[src/rtl/spi_clk_pkg.sv]
// Shared types and helpers for the SPI clock generator.
// The lock counter is built only when SPI_CLK_GEN_LOCK_EN is defined.
package spi_clk_pkg;

    localparam int SPI_DIV_W = 8;

    typedef struct packed {
        logic [SPI_DIV_W-1:0] half_div;
        logic                 cpol;
    } spi_clk_cfg_t;

    // A half-period of zero would stall the counter, so it runs as one.
    function automatic logic [31:0] eff_div(input logic [31:0] half_div);
        logic [31:0] eff_v;
        if (half_div == 32'd0) begin
            eff_v = 32'd1;
        end else begin
            eff_v = half_div;
        end
        return eff_v;
    endfunction

endpackage

[src/rtl/spi_clk_chan.sv]
// One SCK channel: half-period counter, phase, edge strobes and lock indication.
// Macro SPI_CLK_GEN_LOCK_EN builds the full-period lock counter.
module spi_clk_chan
    import spi_clk_pkg::*;
#(
    parameter int DIV_W            = 8,
    parameter int DEFAULT_HALF_DIV = 4,
    parameter int LOCK_PERIODS     = 4
) (
    input  logic             clk_in1,
    input  logic             reset,
    input  logic             enable,
    input  logic             apply,
    input  logic [DIV_W-1:0] apply_half_div,
    input  logic             apply_cpol,
    output logic             period_end,
    output logic             sck,
    output logic             sck_b,
    output logic             rise_stb,
    output logic             fall_stb,
    output logic             locked
);

    logic [DIV_W-1:0] cnt_r;
    logic [DIV_W-1:0] half_div_r;
    logic             phase_r;
    logic             cpol_r;
    logic             sck_r;
    logic             sck_b_r;
    logic             rise_r;
    logic             fall_r;
    logic             locked_r;

    logic [DIV_W-1:0] eff_s;
    logic [DIV_W-1:0] cnt_s;
    logic [DIV_W-1:0] half_div_s;
    logic             phase_s;
    logic             cpol_s;
    logic             term_s;
    logic             sck_s;

    // Terminal count and full-period detection for the current divider.
    always_comb begin
        eff_s      = DIV_W'(eff_div(32'(half_div_r)));
        term_s     = (cnt_r == (eff_s - DIV_W'(1'b1)));
        period_end = enable & phase_r & term_s;
    end

    // Next channel state; an apply overrides both the terminal toggle and disable.
    always_comb begin
        cnt_s      = cnt_r;
        phase_s    = phase_r;
        half_div_s = half_div_r;
        cpol_s     = cpol_r;
        if (apply) begin
            half_div_s = apply_half_div;
            cpol_s     = apply_cpol;
            cnt_s      = '0;
            phase_s    = 1'b0;
        end else if (!enable) begin
            cnt_s   = '0;
            phase_s = 1'b0;
        end else if (term_s) begin
            cnt_s   = '0;
            phase_s = ~phase_r;
        end else begin
            cnt_s = cnt_r + DIV_W'(1'b1);
        end
        sck_s = phase_s ^ cpol_s;
    end

    // Channel registers; strobes compare the new SCK level with the old one.
    always_ff @(posedge clk_in1) begin
        if (reset) begin
            cnt_r      <= '0;
            phase_r    <= 1'b0;
            half_div_r <= DIV_W'(DEFAULT_HALF_DIV);
            cpol_r     <= 1'b0;
            sck_r      <= 1'b0;
            sck_b_r    <= 1'b1;
            rise_r     <= 1'b0;
            fall_r     <= 1'b0;
        end else begin
            cnt_r      <= cnt_s;
            phase_r    <= phase_s;
            half_div_r <= half_div_s;
            cpol_r     <= cpol_s;
            sck_r      <= sck_s;
            sck_b_r    <= ~sck_s;
            rise_r     <= sck_s & ~sck_r;
            fall_r     <= ~sck_s & sck_r;
        end
    end

`ifdef SPI_CLK_GEN_LOCK_EN
    localparam int LOCK_W = (LOCK_PERIODS < 1) ? 1 : $clog2(LOCK_PERIODS + 1);

    logic [LOCK_W-1:0] lock_cnt_r;
    logic [LOCK_W-1:0] lock_cnt_s;

    // Count completed full periods, saturating at the lock threshold.
    always_comb begin
        lock_cnt_s = lock_cnt_r;
        if (apply || !enable) begin
            lock_cnt_s = '0;
        end else if (phase_r && term_s && (lock_cnt_r != LOCK_W'(LOCK_PERIODS))) begin
            lock_cnt_s = lock_cnt_r + LOCK_W'(1'b1);
        end else begin
            lock_cnt_s = lock_cnt_r;
        end
    end

    // Lock counter and lock flag registers.
    always_ff @(posedge clk_in1) begin
        if (reset) begin
            lock_cnt_r <= '0;
            locked_r   <= 1'b0;
        end else begin
            lock_cnt_r <= lock_cnt_s;
            locked_r   <= (lock_cnt_s == LOCK_W'(LOCK_PERIODS));
        end
    end
`else
    // Without a lock counter the channel reports locked once reset releases.
    always_ff @(posedge clk_in1) begin
        if (reset) begin
            locked_r <= 1'b0;
        end else begin
            locked_r <= 1'b1;
        end
    end
`endif

    assign sck      = sck_r;
    assign sck_b    = sck_b_r;
    assign rise_stb = rise_r;
    assign fall_stb = fall_r;
    assign locked   = locked_r;

endmodule

[src/rtl/spi_clk_gen.sv]
// NUM_CH independent SPI clocks with a shared single-slot reconfiguration port.
// Macro SPI_CLK_GEN_LOCK_EN enables per-channel lock counting.
module spi_clk_gen
    import spi_clk_pkg::*;
#(
    parameter int NUM_CH           = 2,
    parameter int DIV_W            = 8,
    parameter int DEFAULT_HALF_DIV = 4,
    parameter int LOCK_PERIODS     = 4,
    localparam int CH_W            = (NUM_CH > 1) ? $clog2(NUM_CH) : 1
) (
    input  logic              clk_in1,
    input  logic              reset,
    input  logic [NUM_CH-1:0] enable,
    input  logic              cfg_valid,
    output logic              cfg_ready,
    input  logic [CH_W-1:0]   cfg_ch,
    input  logic [DIV_W-1:0]  cfg_half_div,
    input  logic              cfg_cpol,
    output logic [NUM_CH-1:0] sck,
    output logic [NUM_CH-1:0] sck_b,
    output logic [NUM_CH-1:0] rise_stb,
    output logic [NUM_CH-1:0] fall_stb,
    output logic [NUM_CH-1:0] locked
);

    logic              pend_valid_r;
    logic [CH_W-1:0]   pend_ch_r;
    logic [DIV_W-1:0]  pend_half_div_r;
    logic              pend_cpol_r;
    logic              cfg_ready_r;

    logic              accept_s;
    logic              ch_ok_s;
    logic              apply_any_s;
    logic [NUM_CH-1:0] apply_s;
    logic [NUM_CH-1:0] period_end_s;

    // Handshake decode; out-of-range channels are accepted but never pended.
    always_comb begin
        accept_s = cfg_valid & cfg_ready_r;
        ch_ok_s  = (32'(cfg_ch) < NUM_CH);
    end

    // Apply the pending entry when its channel is idle or closes a full period.
    always_comb begin
        apply_s = '0;
        for (int i = 0; i < NUM_CH; i++) begin
            if (pend_valid_r && (32'(pend_ch_r) == i) && (!enable[i] || period_end_s[i])) begin
                apply_s[i] = 1'b1;
            end else begin
                apply_s[i] = 1'b0;
            end
        end
        apply_any_s = |apply_s;
    end

    // Pending slot and ready flag; ready returns one edge after the slot empties.
    always_ff @(posedge clk_in1) begin
        if (reset) begin
            pend_valid_r    <= 1'b0;
            pend_ch_r       <= '0;
            pend_half_div_r <= '0;
            pend_cpol_r     <= 1'b0;
            cfg_ready_r     <= 1'b1;
        end else begin
            if (accept_s) begin
                pend_valid_r    <= ch_ok_s;
                pend_ch_r       <= cfg_ch;
                pend_half_div_r <= cfg_half_div;
                pend_cpol_r     <= cfg_cpol;
            end else if (apply_any_s) begin
                pend_valid_r <= 1'b0;
            end else begin
                pend_valid_r <= pend_valid_r;
            end
            cfg_ready_r <= ~pend_valid_r & ~accept_s;
        end
    end

    assign cfg_ready = cfg_ready_r;

    for (genvar g = 0; g < NUM_CH; g++) begin : g_ch
        spi_clk_chan #(
            .DIV_W            (DIV_W),
            .DEFAULT_HALF_DIV (DEFAULT_HALF_DIV),
            .LOCK_PERIODS     (LOCK_PERIODS)
        ) u_chan (
            .clk_in1        (clk_in1),
            .reset          (reset),
            .enable         (enable[g]),
            .apply          (apply_s[g]),
            .apply_half_div (pend_half_div_r),
            .apply_cpol     (pend_cpol_r),
            .period_end     (period_end_s[g]),
            .sck            (sck[g]),
            .sck_b          (sck_b[g]),
            .rise_stb       (rise_stb[g]),
            .fall_stb       (fall_stb[g]),
            .locked         (locked[g])
        );
    end

endmodule

[config.mk]
export PLATFORM = asap7
export DESIGN_NAME = spi_clk_gen
export DESIGN_NICKNAME = d
export VERILOG_FILES = /design/src/rtl/spi_clk_pkg.sv /design/src/rtl/spi_clk_chan.sv /design/src/rtl/spi_clk_gen.sv
export SDC_FILE = /design/constraint.sdc
export NUM_CORES = 1
export LEC_CHECK = 0
export BUFFER_PORTS_ARGS = -buffer_cell BUFx2_ASAP7_75t_R
export CORE_UTILIZATION = 40
export CORNER = TC
export CTS_CLUSTER_SIZE = 30
export DETAILED_ROUTE_END_ITERATION = 8
export GPL_TIMING_DRIVEN = 0
export HOLD_SLACK_MARGIN = 15.0
export PLACE_DENSITY = 0.55
export SYNTH_ARGS = -nofsm -noshare
export SYNTH_HDL_FRONTEND = slang
export SYNTH_SLANG_ARGS = --single-unit
[constraint.sdc]
# times in ps, capacitances in fF
create_clock -name clk_in1 -period 640 [get_ports clk_in1]
set_input_delay 64 -clock clk_in1 [delete_from_list [all_inputs] [get_ports clk_in1]]
set_output_delay 64 -clock clk_in1 [all_outputs]
set_load 1 [all_outputs]
==> summary.txt, run 1 <==
Worst setup path
  • Critical Path RT: between 600 and 700 ps
  • Worst setup SP type: register
  • Critical setup path kind: register to register
  • Worst-path maximum fanout: 10
  • Crit path DAT: approximately 440 ps
  • CP Capture Type: register

Synth
  • Mapped Area: 45.2 sq um
  • Syn Nets: roughly 360
  • Sequential-to-total area share from yosys stat: a little under two fifths
  • #FFs+latches synth: 57
  • Ys flop type: DFFHQNx1
  • Ys Warns: 1
  • Async SR Flop Fraction: 0%
  • Syn Area/Cell: between 0.1 and 0.15 sq um
  • Yosys cell types: 38
  • Synthesized netlist cell count: 343

Routing
  • Wire length per cell: approximately 1.6 um
  • Vias/cell: between 6 and 7
  • ANT nets after route: 0
  • WL M4: about 35 um
  • Drt pass-1 iters: 2
  • DR WL M3: 351 um
  • DRC Markers: 0
  • Final wirelength: ~750 um
  • M2 wire length: approximately 340 um
  • Initial drt markers: 39
  • Vias: a little under 3,000

Power and ir drop
  • Leak: 48.1 nW
  • Peak VDD IR: ~1600 uV
  • Pwr/cell area: about 4700 nW/um^2
  • Power consumption: approximately 0.24 mW

Die
  • IO Count: 26
  • Full die area: between 150 and 200 sq um
  • DIE WIDTH: around 13 um
  • Starting density of the core: between 40 and 50%
  • Row cnt: 39
  • Placeable Area: 111 sq um
  • Chip height: between 10 and 15 um

Timing
  • Slew @ Worst Pin: about 110 ps
  • Pins over their slew limit: 0
  • RSZ-0062 raised after global routing: false
  • Achievable Freq: 2570 MHz
  • Post-route setup slack: about 250 ps
  • TNS Setup: 0 ps
  • Slew headroom: between 60% and 70%
  • Final setup viols: 0
  • Final period util: ~61%
  • Final Hold Viols: 0
  • Final min period: around 390 ps
  • Worst clock skew: 5.71 ps

CTS
  • CTS resizes: 0
  • Clock Path Buffers: 2
  • Hold-fix buffers at CTS: 0
  • Sink Count: between 50 and 60
  • Clock transition at path regs: roughly 30 ps
  • Postcts setup bufs: 0
  • CTS tree: built
  • CTS buffer count: 9
  • Clock H-tree levels: 3
  • Latest clock arrival within the worst-skew pair: 63 ps
  • Root buf cell: BUFx2

Cells and area
  • Final nets: about 400
  • Area grow syn2layout: 12.5%
  • Diodes inserted: 0
  • Fill cell count: between 600 and 700
  • Share of layout cells above drive strength 1: between 30% and 40%
  • FF/Latch Area: approximately 17 sq um
  • Area of the multi-input gates: approximately 25 sq um
  • Final design utilization: between 40% and 50%

Global route
  • Vias in the first global route: 2,775
  • First-pass GRT wire length: around 1300 um
  • Largest net degree at the start of global routing: 11
  • All-layer global routing usage: under 10%
  • GRT overflow: 0

Placement
  • Post-DP HPWL: roughly 570 um
  • Pre-CTS setup slack: 250 ps
  • PortBufs: 24
  • Final GP Congestion: between 0.5 and 0.6

Job
  • Max Cap Violations: 0

Status
  • Outcome: finished clean

Hold path
  • HP Class: input port to register
critical path, cell delays in order (launching register included):
cell and delay [ps]:
DFFHQNx1 80, AND4x2 52, OA31x2 32, XNOR2x1 22, AND4x1 43, NAND2x2 20, OAI22x1 57, BUFx6f 39
OA211x2 27
cells in the final DEF (no fill, tap or decap), drive strengths merged, types with 3 or more instances in the layout:
cell type,n
AND5,4
OR4,8
XNOR2,15
NAND2,48
OAI21,5
BUF,64
AND2,14
NOR3,3
XOR2,9
NOR2,3
NAND3,4
OR2,6
AO21,15
INV,38
DFFHQN,57
OR3,17
OA21,3
AND3,20
OA211,25
AND4,9
AOI21,4
synth_stat cells, types with 2 or more instances:
cell type	instances	area share [%]
OA21x2	3	0.68
AOI21x1	4	1.0
AOI211x1	2	0.77
OR2x2	6	1.2
BUFx3	2	0.39
DFFHQNx1	57	37
OA211x2	25	6.5
OAI21x1	5	1.3
AO31x2	2	1.0
BUFx2	19	3.1
AND3x1	20	3.9
AND2x2	12	2.3
NAND2x1	47	9.1
XOR2x2	9	3.2
BUFx6f	3	0.97
AO21x1	15	2.9
AND4x1	8	1.8
XNOR2x2	12	4.3
INVx1	38	3.7
AND2x4	2	0.65
OR4x1	8	1.8
NAND3x1	3	1.1
OR3x1	17	3.3
NOR2x1	3	0.58
OA31x2	2	0.97
NOR3x1	3	1.1
XNOR2x1	3	1.2
AND5x1	3	0.77
layer usage:
metal,share of wire (%),vias to the layer above,global-route usage (%)
M1,-,1231,-
M2,45,1558,13.8
M3,47,79,11.3
M4,4.7,28,1.95
M5,3.5,0,3.01
M6,0,0,0
M7,0,-,0
cell families after synthesis:
group                     count (synthesis)  share of synthesized area, %
AOI/OAI and AO/OA                        64                          17.2
xor gates and xnor gates                 24                          8.61
buffers and inverters                    62                          8.10
DFF                                      57                          36.8
and+or+nand+nor                         136                          29.4
final cells by class:
class | instances | share of cell area [%]
multi-input combinational | 224 | 49.0
sequential | 57 | 32.7
tap | 78 | 4.47
buffer | 24 | 3.93
timing repair buffer | 24 | 3.44
inverter | 38 | 3.27
clock buffer | 16 | 3.24
report_power, final:
part           internal (mW)  leakage, nW  total (mW)  switching [mW]
clock network         0.0421         1.94      0.0811          0.0390
registers              0.112         12.6       0.118         0.00565
logic                 0.0203         33.5      0.0386          0.0183
per-stage QoR:
stage	hold WS, ps	cell area [sq um]	instances
CTS	19.8	50.9	461
detailed placement	57.1	49.2	445
global placement	56.4	49.2	445
global route	16.8	50.9	461
floorplan	55.0	45.2	343
finish	23.7	50.9	461
state kept, by name (all words and copies together), names as in the netlist:
register,count
cfg_ready,1
g_ch.u_chan.cnt_r,16
g_ch.u_chan.cpol_r,2
g_ch.u_chan.fall_stb,2
g_ch.u_chan.half_div_r,16
g_ch.u_chan.locked,1
g_ch.u_chan.phase_r,2
g_ch.u_chan.rise_stb,2
g_ch.u_chan.sck,2
g_ch.u_chan.sck_b,2
pend_ch_r,1
pend_cpol_r,1
pend_half_div_r,8
pend_valid_r,1
path summary, 6_finish.rpt:
path                                                                start                                         to  slack, ps  cells after the start
worst max-delay path            g_ch[0].u_chan.half_div_r[6]$_SDFFE_PP0P_  g_ch[0].u_chan.half_div_r[0]$_SDFFE_PP0P_        250                      8
worst min-delay path                                            enable[0]          g_ch[0].u_chan.phase_r$_SDFF_PP0_         24                      2
worst max register to register  g_ch[0].u_chan.half_div_r[6]$_SDFFE_PP0P_  g_ch[0].u_chan.half_div_r[0]$_SDFFE_PP0P_        250                      8
worst min register to register              g_ch[0].u_chan.sck$_SDFF_PP0_         g_ch[0].u_chan.fall_stb$_SDFF_PP0_         56                      1
Note: power is estimated with default switching activity, not from simulation.
==> run 2, diff against run 1 <==
--- a/config.mk
+++ b/config.mk
@@ -5,6 +5,7 @@
 export SDC_FILE = /design/constraint.sdc
 export NUM_CORES = 1
 export LEC_CHECK = 0
+export ABC_AREA = 1
 export BUFFER_PORTS_ARGS = -buffer_cell BUFx2_ASAP7_75t_R
 export CORE_UTILIZATION = 40
 export CORNER = TC
@@ -12,7 +13,7 @@
 export DETAILED_ROUTE_END_ITERATION = 8
 export GPL_TIMING_DRIVEN = 0
 export HOLD_SLACK_MARGIN = 15.0
-export PLACE_DENSITY = 0.55
+export PLACE_DENSITY = 0.57
 export SYNTH_ARGS = -nofsm -noshare
 export SYNTH_HDL_FRONTEND = slang
 export SYNTH_SLANG_ARGS = --single-unit
==> constraint.sdc (replaced) <==
# times in ps, capacitances in fF
create_clock -name clk_in1 -period 345 [get_ports clk_in1]
set_input_delay 34.5 -clock clk_in1 [delete_from_list [all_inputs] [get_ports clk_in1]]
set_output_delay 34.5 -clock clk_in1 [all_outputs]
set_load 1 [all_outputs]
==> run 2 against run 1 <==
Compared with the run above: the run now ends with setup timing unresolved; critical path type unchanged; maximum frequency grew 3.7%; first-iteration DRC count rose by 15%; highest routed layer unchanged; synthesized area up 0.55%; power increased by 110%; global-route usage grew 0.14 points; synthesized cell count rose by 7.0%; sequential share of layout area decreased by 3.7 points; largest cell class unchanged; hold slack got worse by 6.2 ps.
==> summary.txt, run 2 <==
Power and ir drop
  • Leak: 56.6 nW (was 48.1 nW)
  • Pwr/cell area: 8680 nW/um^2 (was 4670 nW/um^2)
  • Peak VDD IR: 3570 uV (was 1580 uV)

Cells and area
  • Share of layout cells above drive strength 1: 38.1% (was 37.6%)
  • Final nets: 474 (was 393)
  • Most frequent cells in the layout: BUFx2 (72), INVx1 (55), DFFHQNx1 (55), NAND2x1 (45), NOR2x1 (32) (was DFFHQNx1 (57), BUFx2 (54), NAND2x1 (47), INVx1 (38), OA211x2 (25))
  • Area grow syn2layout: 26.4% (was 12.5%)
  • Diodes inserted: 0 (unchanged)
  • Finished Cell Area: 57.5 sq um (was 50.9 sq um)
  • Commonest non-fill, non-tap cell in the layout: BUFx2 (was DFFHQNx1)
  • Largest regs: g_ch.u_chan.cnt_r x16, g_ch.u_chan.half_div_r x16, pend_half_div_r x8 (unchanged)
  • Final design utilization: 51.6% (was 45.6%)

Worst setup path
  • CP Capture Type: register (unchanged)
  • Crit path DAT: 433 ps (was 440 ps)
  • Worst-path maximum fanout: 5 (was 10)
  • Worst setup SP type: register (unchanged)
  • FF-to-FF setup slack: -31 ps (was 250 ps)
  • Critical Path RT: 402 ps (was 690 ps)
  • Critical setup path kind: register to register (unchanged)

Synth
  • Yosys top cell area share: 36.6% (was 36.8%)
  • Yosys cell types: 24 (was 38)
  • Top cells by count, synth: DFFHQNx1 (57), INVx1 (57), NAND2x1 (47), NOR2x1 (33), AOI21x1 (31) (was DFFHQNx1 (57), NAND2x1 (47), INVx1 (38), OA211x2 (25), AND3x1 (20))
  • Mapped Area: 45.4 sq um (was 45.2 sq um)
  • #FFs+latches synth: 57 (unchanged)
  • Largest family of logic cells by synthesized area: simple AND/OR/NAND/NOR gates (unchanged)
  • Sequential-to-total area share from yosys stat: 36.6% (was 36.8%)
  • Largest area contributor in the synthesized netlist: DFFHQNx1 (unchanged)
  • Synthesized netlist cell count: 367 (was 343)
  • Async SR Flop Fraction: 0% (unchanged)
  • Syn Area/Cell: 0.124 sq um (was 0.132 sq um)
  • Ys Warns: 1 (unchanged)
  • Adder-cell area share of the yosys netlist: 0% (unchanged)
  • Top cells by area, synth: DFFHQNx1 (37%), NAND2x1 (9.0%), AOI21x1 (8.0%) (was DFFHQNx1 (37%), NAND2x1 (9.1%), OA211x2 (6.5%))
  • Xor/xnor share of the synthesized area: 4.30% (was 8.61%)
  • Post-synthesis simple-gate area fraction: 28.8% (was 29.4%)
  • Compound-gate portion of the synthesized area: 20.9% (was 17.2%)
  • Ys flop type: DFFHQNx1 (unchanged)
  • Syn Nets: 382 (was 358)

Routing
  • Wire length per cell: 1.42 um (was 1.63 um)
  • Drt pass-1 iters: 3 (was 2)
  • Final wirelength: 769 um (was 752 um)
  • Vias/cell: 5.62 (was 6.28)
  • ANT nets after route: 0 (unchanged)
  • Initial drt markers: 45 (was 39)
  • DRC Markers: 0 (unchanged)
  • Vias: 3,048 (was 2,896)

Placement
  • Placement Cell Area: 49.6 sq um (was 49.2 sq um)
  • PortBufs: 25 (was 24)
  • Final GP Congestion: 0.533 (was 0.532)
  • Post-DP HPWL: 562 um (was 569 um)

CTS
  • CTS buffer count: 9 (unchanged)
  • Clock transition at path regs: 31 ps (was 30 ps)
  • Root buf cell: BUFx2 (unchanged)
  • Clock H-tree levels: 3 (unchanged)
  • Clock Path Buffers: 2 (unchanged)
  • Sink Count: 57 (unchanged)
  • CTS tree: built (unchanged)
  • Latest clock arrival within the worst-skew pair: 63 ps (about the same)

Die
  • Full die area: 160 sq um (was 159 sq um)
  • Chip height: 12.7 um (was 12.6 um)
  • Placeable Area: 111 sq um (unchanged)
  • Row cnt: 39 (unchanged)
  • DIE WIDTH: 12.7 um (was 12.6 um)
  • IO Count: 26 (unchanged)
  • Starting density of the core: 40.8% (was 40.6%)

Job
  • Max Cap Violations: 0 (unchanged)

Timing
  • Final period util: 109% (was 60.9%)
  • Hold_ws: 17.5 ps (was 23.7 ps)
  • Final Hold Viols: 0 (unchanged)
  • RSZ-0062 raised after global routing: true (was false)
  • Final min period: 376 ps (was 390 ps)
  • Achievable Freq: 2660 MHz (was 2570 MHz)
  • Pins over their slew limit: 0 (unchanged)
  • TNS Setup: -572 ps (was 0 ps)
  • Slew headroom: 80.1% (was 64.7%)
  • Slew @ Worst Pin: 63.8 ps (was 113 ps)
  • Final setup viols: 33 (was 0)
  • Worst clock skew: 5.56 ps (was 5.71 ps)
  • Post-route setup slack: -30.9 ps (was 250 ps)

Status
  • Failing checks: setup timing
  • Outcome: finished, violations left (was finished clean)

Global route
  • First-pass GRT wire length: 1310 um (was 1250 um)
  • All-layer global routing usage: 6.24% (was 6.11%)
  • Largest net degree at the start of global routing: 11 (unchanged)
  • Vias in the first global route: 2,991 (was 2,775)
  • GRT overflow: 0 (unchanged)

Hold path
  • HP Class: input port to register (unchanged)
## run 2: area by class of cell
type | instances | area (sq um)
timing repair buffer | 80 | 6.82
fill | 615 | 54.0
clock inverter | 1 | 0.0729
inverter | 63 | 3.00
multi-input combinational | 230 | 25.1
tap | 78 | 2.27
sequential | 57 | 16.7
clock buffer | 15 | 2.03
buffer | 17 | 1.39
timing repair inverter | 1 | 0.0875
## run 2: report_power, final
part | total, mW | internal, mW | switching, mW
registers | 0.215 | 0.207 | 0.00770
clock network | 0.185 | 0.109 | 0.0758
logic | 0.0989 | 0.0469 | 0.0520
total | 0.499 | 0.363 | 0.136
## run 2: logic make-up (layout without fill, tap and decap cells)
| kind of cell | after synthesis | after routing |
|---|---|---|
| buffers and inverters | 80 | 177 |
| AOI/OAI and AO/OA | 87 | 87 |
| xor gates and xnor gates | 12 | 12 |
| and+or+nand+nor | 131 | 131 |
| DFF | 57 | 57 |
## run 2: stage by stage
stage	instances	total power, mW	setup WS, ps
detailed placement	470	0.305	-70.4
global placement	470	0.304	-70.2
CTS	536	0.500	-32.1
floorplan	367	0.292	-40.6
finish	542	0.499	-30.9
global route	542	0.514	-43.8
## run 2: final timing paths
path / cells after the start / to / startpoint
min reg2reg: 1 / g_ch[0].u_chan.half_div_r[2]$_SDFFE_PP1P_ / pend_half_div_r[2]$_SDFFE_PP0P_
min: 5 / g_ch[1].u_chan.phase_r$_SDFF_PP0_ / enable[1]
max reg2reg: 15 / g_ch[0].u_chan.rise_stb$_SDFF_PP0_ / g_ch[0].u_chan.half_div_r[1]$_SDFFE_PP0P_
max: 15 / g_ch[0].u_chan.rise_stb$_SDFF_PP0_ / g_ch[0].u_chan.half_div_r[1]$_SDFFE_PP0P_
## run 2: critical path, stage by stage (launching register included)
cell and delay (ps):
DFFHQNx1 57, BUFx6f 22, NAND2x2 16, NOR2x2 14, AOI21x1 28, NAND2x1 16
XOR2x2 42, XOR2x1 24, NOR2x1 18, NAND3x1 18, AOI21x1 20, BUFx6f 26
NAND2x2 14, AOI21x1 13, OAI21x1 27, NOR2x2 14
## run 2: repair_timing
item                                   CTS  global route
gates cloned                             1             0
endpoints found under the hold margin   14             3
setup endpoints to repair               45            44
pin swaps                               29            19
gates resized for setup                 12             7
setup buffers                           29             3
hold buffers                            20             3
## run 2: routing by layer
metal  routed length [um]  global-route usage, %  vias to the layer above
M7                      0                      0                        -
M6                      0                      0                        0
M4                     36                   1.79                       23
M5                     19                   2.51                        0
M1                      -                      -                     1336
M2                    351                   14.9                     1624
M3                    360                   11.5                       65
